File: src/rtl/stream_demux_pkg.sv
`default_nettype none
// ============================================================================
// Module  : stream_demux_pkg
// Purpose : Shared state encoding, counter width and parameter legality check
//           for the stream_demux 1-to-N packet demultiplexer.
// Revision: 1.0 - initial release
// ============================================================================
package stream_demux_pkg;

  localparam int DROP_CNT_W = 16;

  typedef logic [1:0] state_t;

  localparam state_t ST_IDLE = 2'd0;
  localparam state_t ST_PKT  = 2'd1;
  localparam state_t ST_DROP = 2'd2;

  function automatic bit sel_w_legal(input int n_out, input int sel_w);
    return (n_out >= 2) && (sel_w >= 1) && (sel_w < 31) && ((1 << sel_w) >= n_out);
  endfunction

endpackage
`default_nettype wire

File: src/rtl/stream_demux_slot.sv
`default_nettype none
// ============================================================================
// Module  : stream_demux_slot
// Purpose : One-entry valid/ready holding register for data, last and dest;
//           accepts a new beat in the same cycle the held one drains.
// Revision: 1.0 - initial release
// ============================================================================
module stream_demux_slot
  import stream_demux_pkg::*;
#(
  parameter int DATA_W = 8,
  parameter int DEST_W = 1
) (
  input  logic              clk,
  input  logic              rst,
  input  logic              in_valid,
  output logic              in_ready,
  input  logic [DATA_W-1:0] in_data,
  input  logic              in_last,
  input  logic [DEST_W-1:0] in_dest,
  output logic              out_valid,
  input  logic              out_ready,
  output logic [DATA_W-1:0] out_data,
  output logic              out_last,
  output logic [DEST_W-1:0] out_dest
);

  logic              valid_q, valid_d;
  logic [DATA_W-1:0] data_q,  data_d;
  logic              last_q,  last_d;
  logic [DEST_W-1:0] dest_q,  dest_d;
  logic              load;

  always_comb begin
    in_ready = !valid_q || out_ready;
    load     = in_valid && in_ready;
    valid_d  = valid_q;
    data_d   = data_q;
    last_d   = last_q;
    dest_d   = dest_q;
    if (load) begin
      valid_d = 1'b1;
      data_d  = in_data;
      last_d  = in_last;
      dest_d  = in_dest;
    end else if (out_ready) begin
      valid_d = 1'b0;
    end
  end

  always_ff @(posedge clk) begin
    if (rst) begin
      valid_q <= 1'b0;
      data_q  <= '0;
      last_q  <= 1'b0;
      dest_q  <= '0;
    end else begin
      valid_q <= valid_d;
      data_q  <= data_d;
      last_q  <= last_d;
      dest_q  <= dest_d;
    end
  end

  assign out_valid = valid_q;
  assign out_data  = data_q;
  assign out_last  = last_q;
  assign out_dest  = dest_q;

endmodule
`default_nettype wire

File: src/rtl/stream_demux.sv
`default_nettype none
// ============================================================================
// Module  : stream_demux
// Purpose : 1-to-N packet stream demultiplexer with a registered output stage.
//           Optional feature macro STREAM_DEMUX_DROP_EN drops packets whose
//           first-beat select is out of range and counts them.
// Revision: 1.0 - initial release
// ============================================================================
module stream_demux
  import stream_demux_pkg::*;
#(
  parameter int N_OUT  = 2,
  parameter int DATA_W = 8,
  parameter int SEL_W  = 1
) (
  input  logic              clk,
  input  logic              rst,
  input  logic              s_valid,
  output logic              s_ready,
  input  logic [DATA_W-1:0] s_data,
  input  logic              s_last,
  input  logic [SEL_W-1:0]  s_sel,
  output logic [N_OUT-1:0]  m_valid,
  input  logic [N_OUT-1:0]  m_ready,
  output logic [DATA_W-1:0] m_data,
  output logic              m_last,
  output logic              busy
`ifdef STREAM_DEMUX_DROP_EN
  ,
  output logic [DROP_CNT_W-1:0] drop_cnt
`endif
);

  if (!sel_w_legal(N_OUT, SEL_W)) begin : g_bad_param
    $error("stream_demux: SEL_W too narrow for N_OUT, or N_OUT < 2");
  end

  state_t             state_q, state_d;
  logic [SEL_W-1:0]   pkt_dest_q, pkt_dest_d;
  logic               sel_oor;
  logic [SEL_W-1:0]   first_dest;
  logic               drop_now;
  logic               accept;
  logic               slot_in_valid;
  logic               slot_in_ready;
  logic [SEL_W-1:0]   slot_in_dest;
  logic               slot_out_valid;
  logic               slot_out_ready;
  logic [SEL_W-1:0]   slot_out_dest;

  always_comb begin
    sel_oor    = (int'(s_sel) >= N_OUT);
    first_dest = sel_oor ? '0 : s_sel;
`ifdef STREAM_DEMUX_DROP_EN
    drop_now   = (state_q == ST_DROP) || ((state_q == ST_IDLE) && sel_oor);
`else
    drop_now   = 1'b0;
`endif
    s_ready       = drop_now || slot_in_ready;
    slot_in_valid = s_valid && !drop_now;
    accept        = s_valid && s_ready;
    // Only the first beat looks at s_sel; later beats follow the locked dest.
    slot_in_dest  = (state_q == ST_IDLE) ? first_dest : pkt_dest_q;
  end

  always_comb begin
    state_d    = state_q;
    pkt_dest_d = pkt_dest_q;
    case (state_q)
      ST_IDLE: begin
        if (accept) begin
`ifdef STREAM_DEMUX_DROP_EN
          if (sel_oor) begin
            if (!s_last) state_d = ST_DROP;
          end else begin
            pkt_dest_d = first_dest;
            if (!s_last) state_d = ST_PKT;
          end
`else
          pkt_dest_d = first_dest;
          if (!s_last) state_d = ST_PKT;
`endif
        end
      end
      ST_PKT: begin
        if (accept && s_last) state_d = ST_IDLE;
      end
`ifdef STREAM_DEMUX_DROP_EN
      ST_DROP: begin
        if (accept && s_last) state_d = ST_IDLE;
      end
`endif
      default: state_d = ST_IDLE;
    endcase
  end

  always_ff @(posedge clk) begin
    if (rst) begin
      state_q    <= ST_IDLE;
      pkt_dest_q <= '0;
    end else begin
      state_q    <= state_d;
      pkt_dest_q <= pkt_dest_d;
    end
  end

  assign busy = (state_q != ST_IDLE);

  stream_demux_slot #(
    .DATA_W (DATA_W),
    .DEST_W (SEL_W)
  ) u_slot (
    .clk       (clk),
    .rst       (rst),
    .in_valid  (slot_in_valid),
    .in_ready  (slot_in_ready),
    .in_data   (s_data),
    .in_last   (s_last),
    .in_dest   (slot_in_dest),
    .out_valid (slot_out_valid),
    .out_ready (slot_out_ready),
    .out_data  (m_data),
    .out_last  (m_last),
    .out_dest  (slot_out_dest)
  );

  // Non-selected outputs' ready lines have no influence on the slot.
  always_comb begin
    slot_out_ready = 1'b0;
    for (int k = 0; k < N_OUT; k++) begin
      if (slot_out_dest == SEL_W'(k)) slot_out_ready = m_ready[k];
    end
  end

  for (genvar k = 0; k < N_OUT; k++) begin : g_mvalid
    assign m_valid[k] = slot_out_valid && (slot_out_dest == SEL_W'(k));
  end

`ifdef STREAM_DEMUX_DROP_EN
  logic [DROP_CNT_W-1:0] drop_cnt_q, drop_cnt_d;

  always_comb begin
    drop_cnt_d = drop_cnt_q;
    if ((state_q == ST_IDLE) && accept && sel_oor && (drop_cnt_q != '1))
      drop_cnt_d = drop_cnt_q + 1'b1;
  end

  always_ff @(posedge clk) begin
    if (rst) drop_cnt_q <= '0;
    else     drop_cnt_q <= drop_cnt_d;
  end

  assign drop_cnt = drop_cnt_q;
`endif

endmodule
`default_nettype wire

File: config.mk
export PLATFORM = ihp-sg13g2
export DESIGN_NAME = stream_demux
export DESIGN_NICKNAME = d
export VERILOG_FILES = /design/src/rtl/stream_demux_pkg.sv /design/src/rtl/stream_demux_slot.sv /design/src/rtl/stream_demux.sv
export SDC_FILE = /design/constraint.sdc
export NUM_CORES = 1
export LEC_CHECK = 0
export ABC_AREA = 1
export BUFFER_PORTS_ARGS = -buffer_cell sg13g2_buf_2
export CAP_MARGIN = 20
export CORE_AREA = 22 22 85 88
export CTS_CLUSTER_DIAMETER = 80
export DETAILED_ROUTE_END_ITERATION = 8
export DIE_AREA = 0 0 107 110
export PLACE_DENSITY = 0.59
export REMOVE_ABC_BUFFERS = 1
export SLEW_MARGIN = 20
export SYNTH_ARGS = -nofsm -noshare
export SYNTH_HDL_FRONTEND = slang
export SYNTH_SLANG_ARGS = --single-unit
File: constraint.sdc
create_clock -name clk -period 0.98 [get_ports clk]
set_clock_uncertainty 0.2 [all_clocks]
set_input_delay 0.147 -clock clk [delete_from_list [all_inputs] [get_ports clk]]
set_output_delay 0.147 -clock clk [all_outputs]
set_load 0.005 [all_outputs]
After elaboration in Yosys (flattened, before gate mapping)
Cells that the tools add are included.
Operators by class
  equal/unequal tests: 4
  mux-type cells: 8
  bitwise operators: 1
  reductions and logical operators: 11
Operator list (number)
  $mux 2: 3
  $logic_and 1x1->1: 4
  $mux 1: 4
  $ne 2x2->1 const B: 2
  $pmux 2 s2: 1
  $reduce_bool 2->1: 2
  $reduce_and 3->1: 1
  $eq 2x1->1 const B: 1
  $logic_not 2->1: 1
  $ne 2x1->1 const B: 1
  $reduce_and 2->1: 1
  $logic_not 1->1: 1
  $logic_or 1x1->1: 1
  $not 1->1: 1
Storage, ports and cells
  output and inout bits: 13
  word-level logic and storage cells: 30
  bits of input ports: 15
  register bits after elaboration: 14

Longest topological paths before layout
Gate-level depths: netlist of the first run.
  word-level depth: 6
  depth in mapped cells: 7
  gate-level depth less buffers: 7

Hierarchy
Synthesis of the first run repeated with hierarchy kept, for this count alone.
Unflattened totals
  cells, all modules: 92
  area total of the unflattened synthesis: 1406.2 µm²
By module, submodules not included
  stream_demux_slot: cells each 70, sequential area each 538.9 µm², area an instance 1130.4 µm², times used 1
  stream_demux: cells each 22, sequential area each 98.0 µm², area an instance 275.8 µm², times used 1

Worst setup path after synthesis of the first run
OpenSTA, ideal clock, no wires.
  kind: register to register
  start: register u_slot.dest_q, in the netlist u_slot.out_dest
  end: register u_slot.data_q[1], in the netlist u_slot.out_data[1]
  stages on the path, launching flop included: 8
  required time: 0.653 ns
  period minus slack after synthesis: 1.071 ns
  buffers on the path: 1
  setup time: 0.127 ns
  arrival time: 0.744 ns
  slack: -0.091 ns
  cell sequence: dfrbpq_1 > inv_4 > nand2_2 > nand3_1 > nand2_2 > buf_8 > nor2_1 > nor3_2
Between the ends
  word-level cells in the longest chain between the ends: 3
RTL lines
  from (decl): RTL line stream_demux_slot.sv:31  | logic [DEST_W-1:0] dest_q, dest_d;
  from (signal assigned): RTL line stream_demux_slot.sv:61  | dest_q <= dest_d;
  $mux 1: RTL line stream_demux.sv:131  | if (slot_out_dest == SEL_W'(k)) slot_out_ready = m_ready[k];
  $logic_or 1x1->1: RTL line stream_demux_slot.sv:35  | in_ready = !valid_q || out_ready;
  via s_ready: RTL line stream_demux.sv:19  | output logic s_ready,
  $logic_and 1x1->1: RTL line stream_demux_slot.sv:36  | load = in_valid && in_ready;
  to (signal assigned): RTL line stream_demux_slot.sv:59  | data_q <= data_d;
  to (decl): RTL line stream_demux_slot.sv:29  | logic [DATA_W-1:0] data_q, data_d;
The timed path passes the listed nets, and every way through them passes these cells.
A chain may end at the register's enable or synchronous reset.

Worst setup path in the final report of the first run
  start: register u_slot.dest_q, in the netlist u_slot.out_dest
  end: register u_slot.data_q[0], in the netlist u_slot.out_data[0]
Between the ends
  word-level cells in the longest chain between the ends: 3
RTL lines (RTL line)
  $mux 1: stream_demux.sv:131
  $logic_or 1x1->1: stream_demux_slot.sv:35
  $logic_and 1x1->1: stream_demux_slot.sv:36
Every way passes these cells.

==> flow_summary_export.csv, run 1 <==
group,metric,value,unit
status,status,"complete, but fails checks",
status,violations,"negative setup slack",
placed_design,gp_congestion,0.4926,
placed_design,portBuffers,27,
final_layout,final_layout_size_suffix_gt1_share,52.24,%
clock_network,clk_pin_slew,0.08,ns
clock_network,clkLatencyLatePin,0.17,ns
final_layout,finish.cell_count_without_fillers,134,
timing,fin_crit_sh,111.7,%
routing,drtPass1Iterations,4,
synth,synth.top_cells.by_area,"sg13g2_dfrbpq_1, sg13g2_nor2_1, sg13g2_nor3_2, sg13g2_nand2_1, sg13g2_a21oi_1",
timing,setup_viol,16,
clock_network,clock_sinks,13,
die,initial_core_utilization,28.33,%
timing,slew_headroom,93.18,%
timing,grt_setup_unrepaired,"true",
grt,grt_antenna_before_repair,0,
synth,yosys.area.top_type,"sg13g2_dfrbpq_1",
synth,yosys_warnings,1,
grt,number_of_global_route_vias_before_repair,654,
critical_path,critPathLaunchType,"register",
routing,ant_nets,0,
critical_path,biggest_cell_delay_along_the_critical_path,0.23,ns
die,die_h,110,um
die,num_rows,17,
final_layout,fillerInstances,249,
final_layout,area.growth.synth_to_final,68.46,%
routing,routed_wire_length_per_instance,20.20,um
timing,worst_pin_slew,0.1709,ns
timing,setup-tns-final,-1.295,ns
power,powerDensity,613.7,nW/um2
timing,max_clock_freq,0.9131,GHz
critical_path,cell_breakdown_of_the_critical_path,"inv_4 > nand2_2 > nand3_1 > buf_2 > nand2_2 > inv_4 > buf_8 > nor2_1 > nor3_2",
timing,final-max-slew-violation-count,0,
die,floorplan.die_area,11770,um2
timing,min_period,1.095,ns
timing,fanout_violations,0,
die,fp.dieW,107,um
critical_path,worst_path_max_delay_cell,"sg13g2_dfrbpq_2",
timing,holdWs,0.02617,ns
min_path,worstHoldPathType,"in -> reg",
synth,synth_sequential_area_ratio,55.63,%
die,nWellTaps,0,
routing,detail_route.wirelength,2707,um
routing,drt_iter0_drc,21,
synth,synth_cell_type_count,17,
placed_design,dpl.hpwl,2068,um
critical_path,worstSetupEndpointType,"register",
power,largest_voltage_drop_on_the_vdd_net,0.003375,V
clock_network,cts_buffer_depth,2,
synth,total_standard_cell_area_after_synthesis,1145,um2
placed_design,placed_cells,115,
critical_path,worst-path-max-fanout,5,
synth,post_synth.cell_area_avg,16.84,um2
routing,drt-vias-per-instance,4.597,
grt,grt_first_pass_wirelength,3988,um
clock_network,ctsRootBufferMaster,"sg13g2_buf_2",
power,power.static_leakage,145.6,nW
die,placeableCoreArea,4041,um2
placed_design,place_worst_setup_slack,-0.05755,ns
timing,final-hold-violation-count,0,
critical_path,crit_type,"reg -> reg",
clock_network,clock_tree_from_tritoncts,"done",
grt,grt_max_degree,9,
synth,synthDominantCellAreaShare,55.63,%
final_layout,num-nets-final,150,
placed_design,placement.cell_area,1564,um2
critical_path,timing.critical_path.arrival,0.96,ns
grt,grtUsageTotal,3.181,%
synth,synth_cells,68,
timing,setup_slack,-0.1151,ns
critical_path,critPathRequiredTime,0.84,ns
synth,synth-seq-cells,13,
run,cap_violations,0,
final_layout,diodes,0,
die,io-pin-count,28,
routing,routed-via-count,616,
routing,drc_markers,0,
final_layout,design_area,1929,um2
grt,grt_overflow,0,
clock_network,number_of_buffers_created_by_cts,3,
clock_network,cts_max_level,1,
==> cells in the final DEF (no fill, tap or decap) <==
master	synthesis	layout
sg13g2_dfrbpq_2	0	1
sg13g2_a21oi_2	0	3
sg13g2_nor2b_1	2	1
sg13g2_nor3_2	7	8
sg13g2_nand3_1	3	3
sg13g2_nand2_2	2	6
sg13g2_nor2_1	17	6
sg13g2_buf_2	0	34
sg13g2_inv_4	1	2
sg13g2_nor2b_2	0	1
sg13g2_nor2_2	0	11
sg13g2_buf_1	1	5
sg13g2_tiehi	1	13
sg13g2_buf_8	1	4
sg13g2_dlygate4sd3_1	0	12
sg13g2_a21oi_1	5	2
sg13g2_dfrbpq_1	13	12
sg13g2_nand2_1	7	3
sg13g2_inv_1	4	5
sg13g2_nand2b_1	1	1
sg13g2_nand4_1	1	1
==> per-layer routing <==
layer	share of wire, %	global-route usage (%)	up-vias	wire length [um]
Metal4	0.85	0	0	23
Metal5	0	0	-	0
Metal3	45	5.000	4	1213
Metal1	-	-	345	-
Metal2	54	8.047	267	1471
==> path summary, 6_finish.rpt <==
kind / from / to / slack [ns] / depth (start not counted)
hold reg to reg: u_slot.out_last / u_slot.out_last / 0.12 / 2
hold / removal: rst / u_slot.out_data[3] / 0.03 / 3
setup / recovery: u_slot.out_dest / u_slot.out_data[0] / -0.12 / 9
setup reg to reg: u_slot.out_dest / u_slot.out_data[0] / -0.12 / 9
==> per-stage QoR <==
| step | util, % | total power (W) |
|---|---|---|
| global route | 47.73 | 0.001235 |
| detailed placement | 38.71 | 0.0009553 |
| floorplan | - | 0.0008560 |
| CTS | 45.31 | 0.001163 |
| global placement | 38.71 | 0.0009530 |
| finish | 47.73 | 0.001184 |
==> cell usage after synthesis <==
cell type / number
sg13g2_nand4_1: 1
sg13g2_dfrbpq_1: 13
sg13g2_inv_4: 1
sg13g2_nand3_1: 3
sg13g2_tiehi: 1
sg13g2_inv_2: 1
sg13g2_nand2b_1: 1
sg13g2_buf_8: 1
sg13g2_nor3_2: 7
sg13g2_nor2b_1: 2
sg13g2_inv_1: 4
sg13g2_nand2_2: 2
sg13g2_a21oi_1: 5
sg13g2_buf_1: 1
sg13g2_nand2_1: 7
sg13g2_nor3_1: 1
sg13g2_nor2_1: 17
==> cells by family (layout without fill, tap and decap cells) <==
logic type	count (synthesis)	count (layout)	synth area share (%)
other	1	13	0.6339
and+or+nand+nor	41	41	33.60
DFF	13	13	55.63
buffers and inverters	8	62	6.181
AOI/OAI and AO/OA	5	5	3.962
==> registers in the layout (all words and copies together), names as in the netlist <==
signal	flops
u_slot.out_data	8
pkt_dest_q	1
state_q	1
u_slot.out_dest	1
u_slot.out_last	1
u_slot.out_valid	1
==> critical path, delay by kind of cell, from the launching register on <==
kind                   cells  cell delay, ns
AND/OR/NAND/NOR            5            0.30
buffers and inverters      4            0.25
flip-flops                 1            0.23
==> timing repair <==
action | CTS | global route
pin swaps | 1 | 12
gates resized for setup | 5 | 21
endpoints found under the hold margin | 10 | 0
setup buffers | 3 | 0
hold buffers | 12 | 0
setup endpoints to repair | 15 | 16
==> power breakdown <==
part / switching (W) / internal [W] / total, W
sequential: 0.0000180 / 0.000761 / 0.000779
clock: 0.000111 / 0.0000648 / 0.000176
combinational: 0.0000968 / 0.000132 / 0.000229
total: 0.000226 / 0.000958 / 0.00118
==> area by class of cell <==
cell class | count | area (um2) | area share (%)
Timing Repair Buffer | 52 | 607.8 | 31.51
Multi-Input combinational cell | 46 | 511.7 | 26.53
Clock inverter | 1 | 5.443 | 0.2822
Inverter | 6 | 43.55 | 2.258
Sequential cell | 13 | 638.7 | 33.11
Clock buffer | 3 | 27.22 | 1.411
Tie cell | 13 | 94.35 | 4.892
No activity file was read; power rests on OpenSTA's default activity.
==> run 2, diff against run 1 <==
--- a/config.mk
+++ b/config.mk
@@ -13,5 +13,5 @@
 export DETAILED_ROUTE_END_ITERATION = 8
 export DIE_AREA = 0 0 107 110
-export PLACE_DENSITY = 0.59
+export PLACE_DENSITY = 0.6
 export REMOVE_ABC_BUFFERS = 1
 export SLEW_MARGIN = 20
==> constraint.sdc (replaced) <==
create_clock -name clk -period 0.98 [get_ports clk]
set_clock_uncertainty 0.2 [all_clocks]
set_input_delay 0.049 -clock clk [delete_from_list [all_inputs] [get_ports clk]]
set_output_delay 0.049 -clock clk [all_outputs]
set_load 0.005 [all_outputs]
==> flow_summary_export.csv, run 2 (same netlist as run 1, synthesis figures left out) <==
group,metric,value,unit
clock_network,clock_sinks,13,
power,internal_power,0.0009512,W
power,power.static_leakage,147.1,nW
power,power_frac_seq,66.6,%
grt,number_of_global_route_vias_before_repair,662,
critical_path,worstSetupPathDepth,8,
final_layout,finish.cell_count_without_fillers,133,
placed_design,placed_cells,115,
grt,grtUsageTotal,3.145,%
clock_network,clk_pin_slew,0.08,ns
routing,drt-vias-per-instance,4.451,
critical_path,cell_breakdown_of_the_critical_path,"inv_4 > nand2_2 > nand3_1 > buf_2 > buf_2 > nand3_1 > nand2_1 > a21oi_1",
routing,drtPass1Iterations,3,
placed_design,dpl.hpwl,2032,um
routing,drt_iter0_drc,7,
clock_network,cts_buffer_depth,2,
run,cap_violations,0,
die,placeableCoreArea,4041,um2
die,floorplan.die_area,11770,um2
power,post-layout-total-power,0.001168,W
final_layout,area_of_the_multi_input_gates,471.7,um2
critical_path,cp_top_family,"flip-flops",
placed_design,place_worst_setup_slack,-0.03321,ns
final_layout,num-nets-final,149,
timing,worst_pin_slew,0.1178,ns
critical_path,timing.critical_path.arrival,0.92,ns
die,num_rows,17,
critical_path,timing.reg2reg.worst_path_depth,8,
critical_path,critPathLaunchType,"register",
status,violations,"negative setup slack",
timing,final-hold-violation-count,0,
routing,drc_markers,0,
placed_design,placement.cell_area,1544,um2
critical_path,biggest_cell_delay_along_the_critical_path,0.23,ns
power,largest_voltage_drop_on_the_vdd_net,0.003134,V
power,share_of_total_power_consumed_by_net_switching,18.57,%
critical_path,cp_num_buf_inv,3,
final_layout,fillerInstances,249,
timing,fanout_violations,0,
grt,grt_first_pass_wirelength,3988,um
routing,routed-via-count,592,
timing,setup-tns-final,-0.6577,ns
final_layout,commonest_non_fill_non_tap_cell_in_the_layout,"sg13g2_buf_2",
die,nWellTaps,0,
grt,grt_overflow,0,
timing,grt_setup_unrepaired,"true",
min_path,worstHoldPathType,"in -> reg",
critical_path,worst-path-max-fanout,3,
clock_network,number_of_buffers_created_by_cts,3,
status,status,"complete, but fails checks",
final_layout,area.growth.synth_to_final,64.34,%
grt,grt_antenna_before_repair,0,
placed_design,portBuffers,27,
final_layout,diodes,0,
timing,setup_slack,-0.07432,ns
die,initial_core_utilization,28.33,%
timing,max_clock_freq,0.9485,GHz
critical_path,worst_path_max_delay_cell,"sg13g2_dfrbpq_2",
routing,routed_wire_length_per_instance,18.59,um
die,io-pin-count,28,
final_layout,layout.area.seq,638.7,um2
critical_path,worstSetupEndpointType,"register",
clock_network,ctsRootBufferMaster,"sg13g2_buf_2",
placed_design,gp_congestion,0.4887,
final_layout,largest_register_ff_count,8,
die,fp.dieW,107,um
final_layout,final_layout_size_suffix_gt1_share,45.86,%
power,p_clk_share,15.1,%
timing,final-max-slew-violation-count,0,
power,net_switching,0.0002169,W
timing,fin_crit_sh,107.6,%
clock_network,clock_tree_from_tritoncts,"done",
clock_network,clkLatencyLatePin,0.18,ns
power,powerDensity,620.9,nW/um2
timing,min_period,1.054,ns
timing,setup_viol,13,
grt,grt_max_degree,8,
final_layout,design_area,1882,um2
clock_network,cts_max_level,1,
critical_path,crit_type,"reg -> reg",
die,die_h,110,um
power,combPwrFrac,18.3,%
final_layout,most_frequent_cells_in_the_layout,"sg13g2_buf_2, sg13g2_tiehi, sg13g2_dlygate4sd3_1, sg13g2_dfrbpq_1, sg13g2_nor2_2",
critical_path,critPathRequiredTime,0.84,ns
timing,slew_headroom,95.30,%
min_path,hold-path-cell-count,6,
routing,detail_route.wirelength,2473,um
routing,ant_nets,0,
[run 2: path summary, 6_finish.rpt]
path	from	end	slack, ns
min reg2reg	u_slot.out_data[0]	u_slot.out_data[0]	0.12
max	u_slot.out_dest	state_q[0]	-0.07
max reg2reg	u_slot.out_dest	state_q[0]	-0.07
min	m_ready[0]	u_slot.out_valid	0.06
[run 2: tightest hold or removal path: stages]
cell and delay (ns):
sg13g2_buf_2 0.06, sg13g2_nand2_2 0.04, sg13g2_nand3_1 0.05, sg13g2_buf_2 0.09, sg13g2_buf_1 0.07, sg13g2_a21oi_1 0.05
[run 2: what timing repair did]
item | in CTS | in global routing
gates resized for setup | 15 | 2
setup buffers | 2 | 0
endpoints found under the setup margin | 13 | 14
endpoints found under the hold margin | 13 | 0
pin swaps | 1 | 0
hold buffers | 12 | 0
[run 2: routing by layer]
metal | up-vias | track usage [%] | wire (um)
Metal5 | - | 0 | 0
Metal4 | 0 | 0 | 0
Metal3 | 0 | 5.191 | 1129
Metal2 | 248 | 7.639 | 1343
Metal1 | 344 | - | -
[run 2: metrics by stage]
stage          util (%)  hold WS (ns)
6_report          46.56       0.05581
3_5_place_dp      38.21       0.04717
5_1_grt           46.56       0.07813
2_1_floorplan         -      -0.09828
4_1_cts           46.34       0.05757
3_3_place_gp      38.21       0.04294
[run 2: layout make-up]
class / count / area share [%]
repair buffers: 51 / 31.92
flip-flops and latches: 13 / 33.94
clock inverters: 1 / 0.2893
multi-input cells: 46 / 25.07
inverters: 6 / 2.314
clock buffers: 3 / 1.446
tie cells: 13 / 5.014
[run 2: power groups by stage]
stage | sequential (W) | combinational (W) | clock (W)
2_1_floorplan | 0.000789 | 0.0000674 | 0
3_3_place_gp | 0.000789 | 0.000157 | 0
3_5_place_dp | 0.000790 | 0.000159 | 0
4_1_cts | 0.000777 | 0.000214 | 0.000188
5_1_grt | 0.000778 | 0.000235 | 0.000205
6_report | 0.000778 | 0.000213 | 0.000177
==> run 3, diff against run 2 <==
- ABC_AREA: 1 -> not set
==> flow_summary_export.csv, run 3 <==
group,metric,value,unit
routing,drc_markers,0,
power,power_frac_seq,67.2,%
placed_design,gp_congestion,0.4929,
final_layout,diodes,0,
placed_design,dpl.hpwl,1874,um
timing,max_clock_freq,0.8007,GHz
timing,final-max-slew-violation-count,0,
placed_design,portBuffers,27,
timing,fin_crit_sh,127.4,%
routing,drt-vias-per-instance,4.470,
die,initial_core_utilization,27.66,%
synth,yosys.area.top_type,"sg13g2_dfrbpq_1",
final_layout,layout.area.seq,636.9,um2
die,nWellTaps,0,
die,fp.dieW,107,um
final_layout,fillerInstances,242,
routing,drtPass1Iterations,2,
routing,routed_length_on_metal3,1176,um
synth,post_synth.cell_area_avg,21.09,um2
grt,grtUsageTotal,2.911,%
min_path,hold-path-cell-count,5,
die,floorplan.die_area,11770,um2
critical_path,cp_top_family,"multiplexers",
critical_path,timing.reg2reg.worst_path_depth,5,
grt,grt_first_pass_wirelength,3585,um
critical_path,worstSetupPathDepth,5,
timing,setup_slack,-0.2689,ns
timing,grt_setup_unrepaired,"true",
critical_path,rr_startpoint,"u_slot.out_dest",
synth,ys.flop_type,"sg13g2_dfrbpq_1",
power,largest_voltage_drop_on_the_vdd_net,0.003392,V
synth,synth.most_common_cell,"sg13g2_dfrbpq_1",
final_layout,commonest_non_fill_non_tap_cell_in_the_layout,"sg13g2_buf_2",
critical_path,cell_breakdown_of_the_critical_path,"mux2_1 > o21ai_1 > buf_4 > mux2_2 > nor2b_1",
timing,final-hold-violation-count,0,
final_layout,most_frequent_cells_in_the_layout,"sg13g2_buf_2, sg13g2_dlygate4sd3_1, sg13g2_dfrbpq_1, sg13g2_tiehi, sg13g2_nor2b_1",
clock_network,clkLatencyLatePin,0.18,ns
critical_path,r2r_setup_slack,-0.27,ns
synth,synth_cells,53,
clock_network,clock_tree_from_tritoncts,"done",
synth,synth_sequential_area_ratio,56.98,%
clock_network,cts_max_level,1,
die,placeableCoreArea,4041,um2
routing,routed_wire_length_per_instance,20.61,um
synth,synth_cell_type_count,14,
critical_path,biggest_cell_delay_along_the_critical_path,0.21,ns
final_layout,final_layout_size_suffix_gt1_share,38.46,%
grt,grt_max_degree,9,
clock_network,cts_buffer_depth,2,
min_path,beginning_of_the_worst_hold_path,"s_valid",
grt,number_of_global_route_vias_before_repair,564,
clock_network,ctsRootBufferMaster,"sg13g2_buf_2",
synth,total_standard_cell_area_after_synthesis,1118,um2
final_layout,area_of_the_multi_input_gates,457.2,um2
critical_path,cp_num_buf_inv,1,
clock_network,clk_pin_slew,0.08,ns
power,share_of_total_power_consumed_by_net_switching,16.43,%
status,status,"complete, but fails checks",
routing,metal2_length,1219,um
timing,holdWs,0.06865,ns
synth,synth.top_cells.by_area,"sg13g2_dfrbpq_1, sg13g2_mux2_1, sg13g2_nor2b_1, sg13g2_mux2_2, sg13g2_nor2_1",
timing,worst_pin_slew,0.1719,ns
critical_path,worstReg2RegEnd,"u_slot.out_data[0]",
timing,slew_headroom,93.14,%
min_path,worstHoldPathType,"in -> reg",
power,powerDensity,630.8,nW/um2
power,internal_power,0.0009458,W
synth,synth-seq-cells,13,
routing,wl_metal4,15,um
final_layout,layout.core_utilization,44.41,%
final_layout,largest_register_ff_count,8,
grt,grt_antenna_before_repair,0,
critical_path,worst-path-max-fanout,6,
timing,fanout_violations,0,
clock_network,clock_sinks,13,
critical_path,timing.critical_path.arrival,1.12,ns
routing,drt_iter0_drc,32,
synth,synthDominantCellAreaShare,56.98,%
synth,synthTopCellsByCount,"sg13g2_dfrbpq_1, sg13g2_nor2b_1, sg13g2_mux2_1, sg13g2_mux2_2, sg13g2_nor2_1",
power,net_switching,0.0001860,W
synth,yosys_warnings,1,
timing,min_period,1.249,ns
final_layout,num-nets-final,133,
critical_path,critPathLaunchType,"register",
critical_path,critPathRequiredTime,0.85,ns
grt,grt_overflow,0,
final_layout,area.growth.synth_to_final,60.55,%
status,violations,"negative setup slack",
routing,detail_route.wirelength,2411,um
power,p_clk_share,15.8,%
run,cap_violations,0,
die,io-pin-count,28,
critical_path,crit_type,"reg -> reg",
min_path,worst_hold_path.endpoint,"state_q[0]",
power,combPwrFrac,17.0,%
critical_path,worst_path_max_delay_cell,"sg13g2_dfrbpq_1",
die,num_rows,17,
routing,routed-via-count,523,
timing,setup_viol,14,
power,power.static_leakage,152.6,nW
critical_path,worstSetupEndpointType,"register",
clock_network,number_of_buffers_created_by_cts,3,
routing,ant_nets,0,
die,die_h,110,um
-- run 3: changes by cell type in the layout (fill, tap and decap cells not counted), moves of 6 or more --
cell | previous run | this run
sg13g2_mux2_1 | 0 | 9
sg13g2_nor2b_1 | 2 | 10
sg13g2_nor2_1 | 8 | 1
sg13g2_nand2_1 | 6 | 0
sg13g2_nor2_2 | 9 | 3
sg13g2_nor3_2 | 7 | 1
-- run 3: how the worst max path moves through the flow --
stage | start | to | slack [ns]
after floorplan | u_slot.out_dest | u_slot.out_data[0] | -0.52
after global placement | u_slot.out_dest | u_slot.out_data[0] | -0.21
after detailed placement | u_slot.out_dest | u_slot.out_data[0] | -0.23
after CTS | u_slot.out_dest | u_slot.out_data[7] | -0.25
after global routing | u_slot.out_dest | u_slot.out_data[0] | -0.33
final | u_slot.out_dest | u_slot.out_data[0] | -0.27
-- run 3: per-stage QoR --
stage	power (W)	instance area [um2]	TNS (ns)	std cells	setup slack (ns)
after floorplan	0.0008554	1174	-5.944	63	-0.5243
after global placement	0.0009182	1468	-2.054	96	-0.2051
after detailed placement	0.0009209	1468	-2.343	96	-0.2293
after CTS	0.001116	1689	-2.801	112	-0.2523
after global routing	0.001167	1794	-3.844	117	-0.3280
final	0.001132	1794	-3.004	117	-0.2689
-- run 3: logic make-up after synthesis --
group / Yosys count / synth area share, %
compound gates: 2 / 1.623
buf+inv: 5 / 4.221
flops: 13 / 56.98
mux: 13 / 21.75
other cells: 1 / 0.6494
simple gates: 19 / 14.77
-- run 3: worst reg2reg max path, stage delays in order (launching register included) --
cell and delay (ns):
sg13g2_dfrbpq_1 0.21, sg13g2_mux2_1 0.17, sg13g2_o21ai_1 0.14, sg13g2_buf_4 0.16
sg13g2_mux2_2 0.18, sg13g2_nor2b_1 0.07
-- run 3: power groups by stage --
stage	registers, W	clock network (W)	logic [W]
final	0.000760	0.000179	0.000193
after CTS	0.000760	0.000181	0.000175
after detailed placement	0.000776	0	0.000145
after global routing	0.000762	0.000195	0.000210
after floorplan	0.000776	0	0.0000799
after global placement	0.000775	0	0.000144
-- run 3: area by class of cell --
class                   count  share of cell area, %
clock buffers               3                  1.517
clock inverters             1                 0.3033
inverters                   3                 0.9100
multi-input cells          34                  25.48
flip-flops and latches     13                  35.49
tie cells                  13                  5.258
repair buffers             50                  31.04
-- run 3: layer usage --
layer / track usage, % / vias up / part of all wire, %
Metal1: - / 298 / -
Metal2: 7.271 / 221 / 51
Metal3: 4.650 / 4 / 49
Metal4: 0 / 0 / 0.62
Metal5: 0 / - / 0
-- run 3: timing repair --
item                                    4_1_cts  5_1_grt
endpoints found under the setup margin       13       14
pin swaps                                     1        0
hold buffers                                 10        4
gates resized for setup                       2        8
setup buffers                                 2        2
endpoints found under the hold margin        13        6
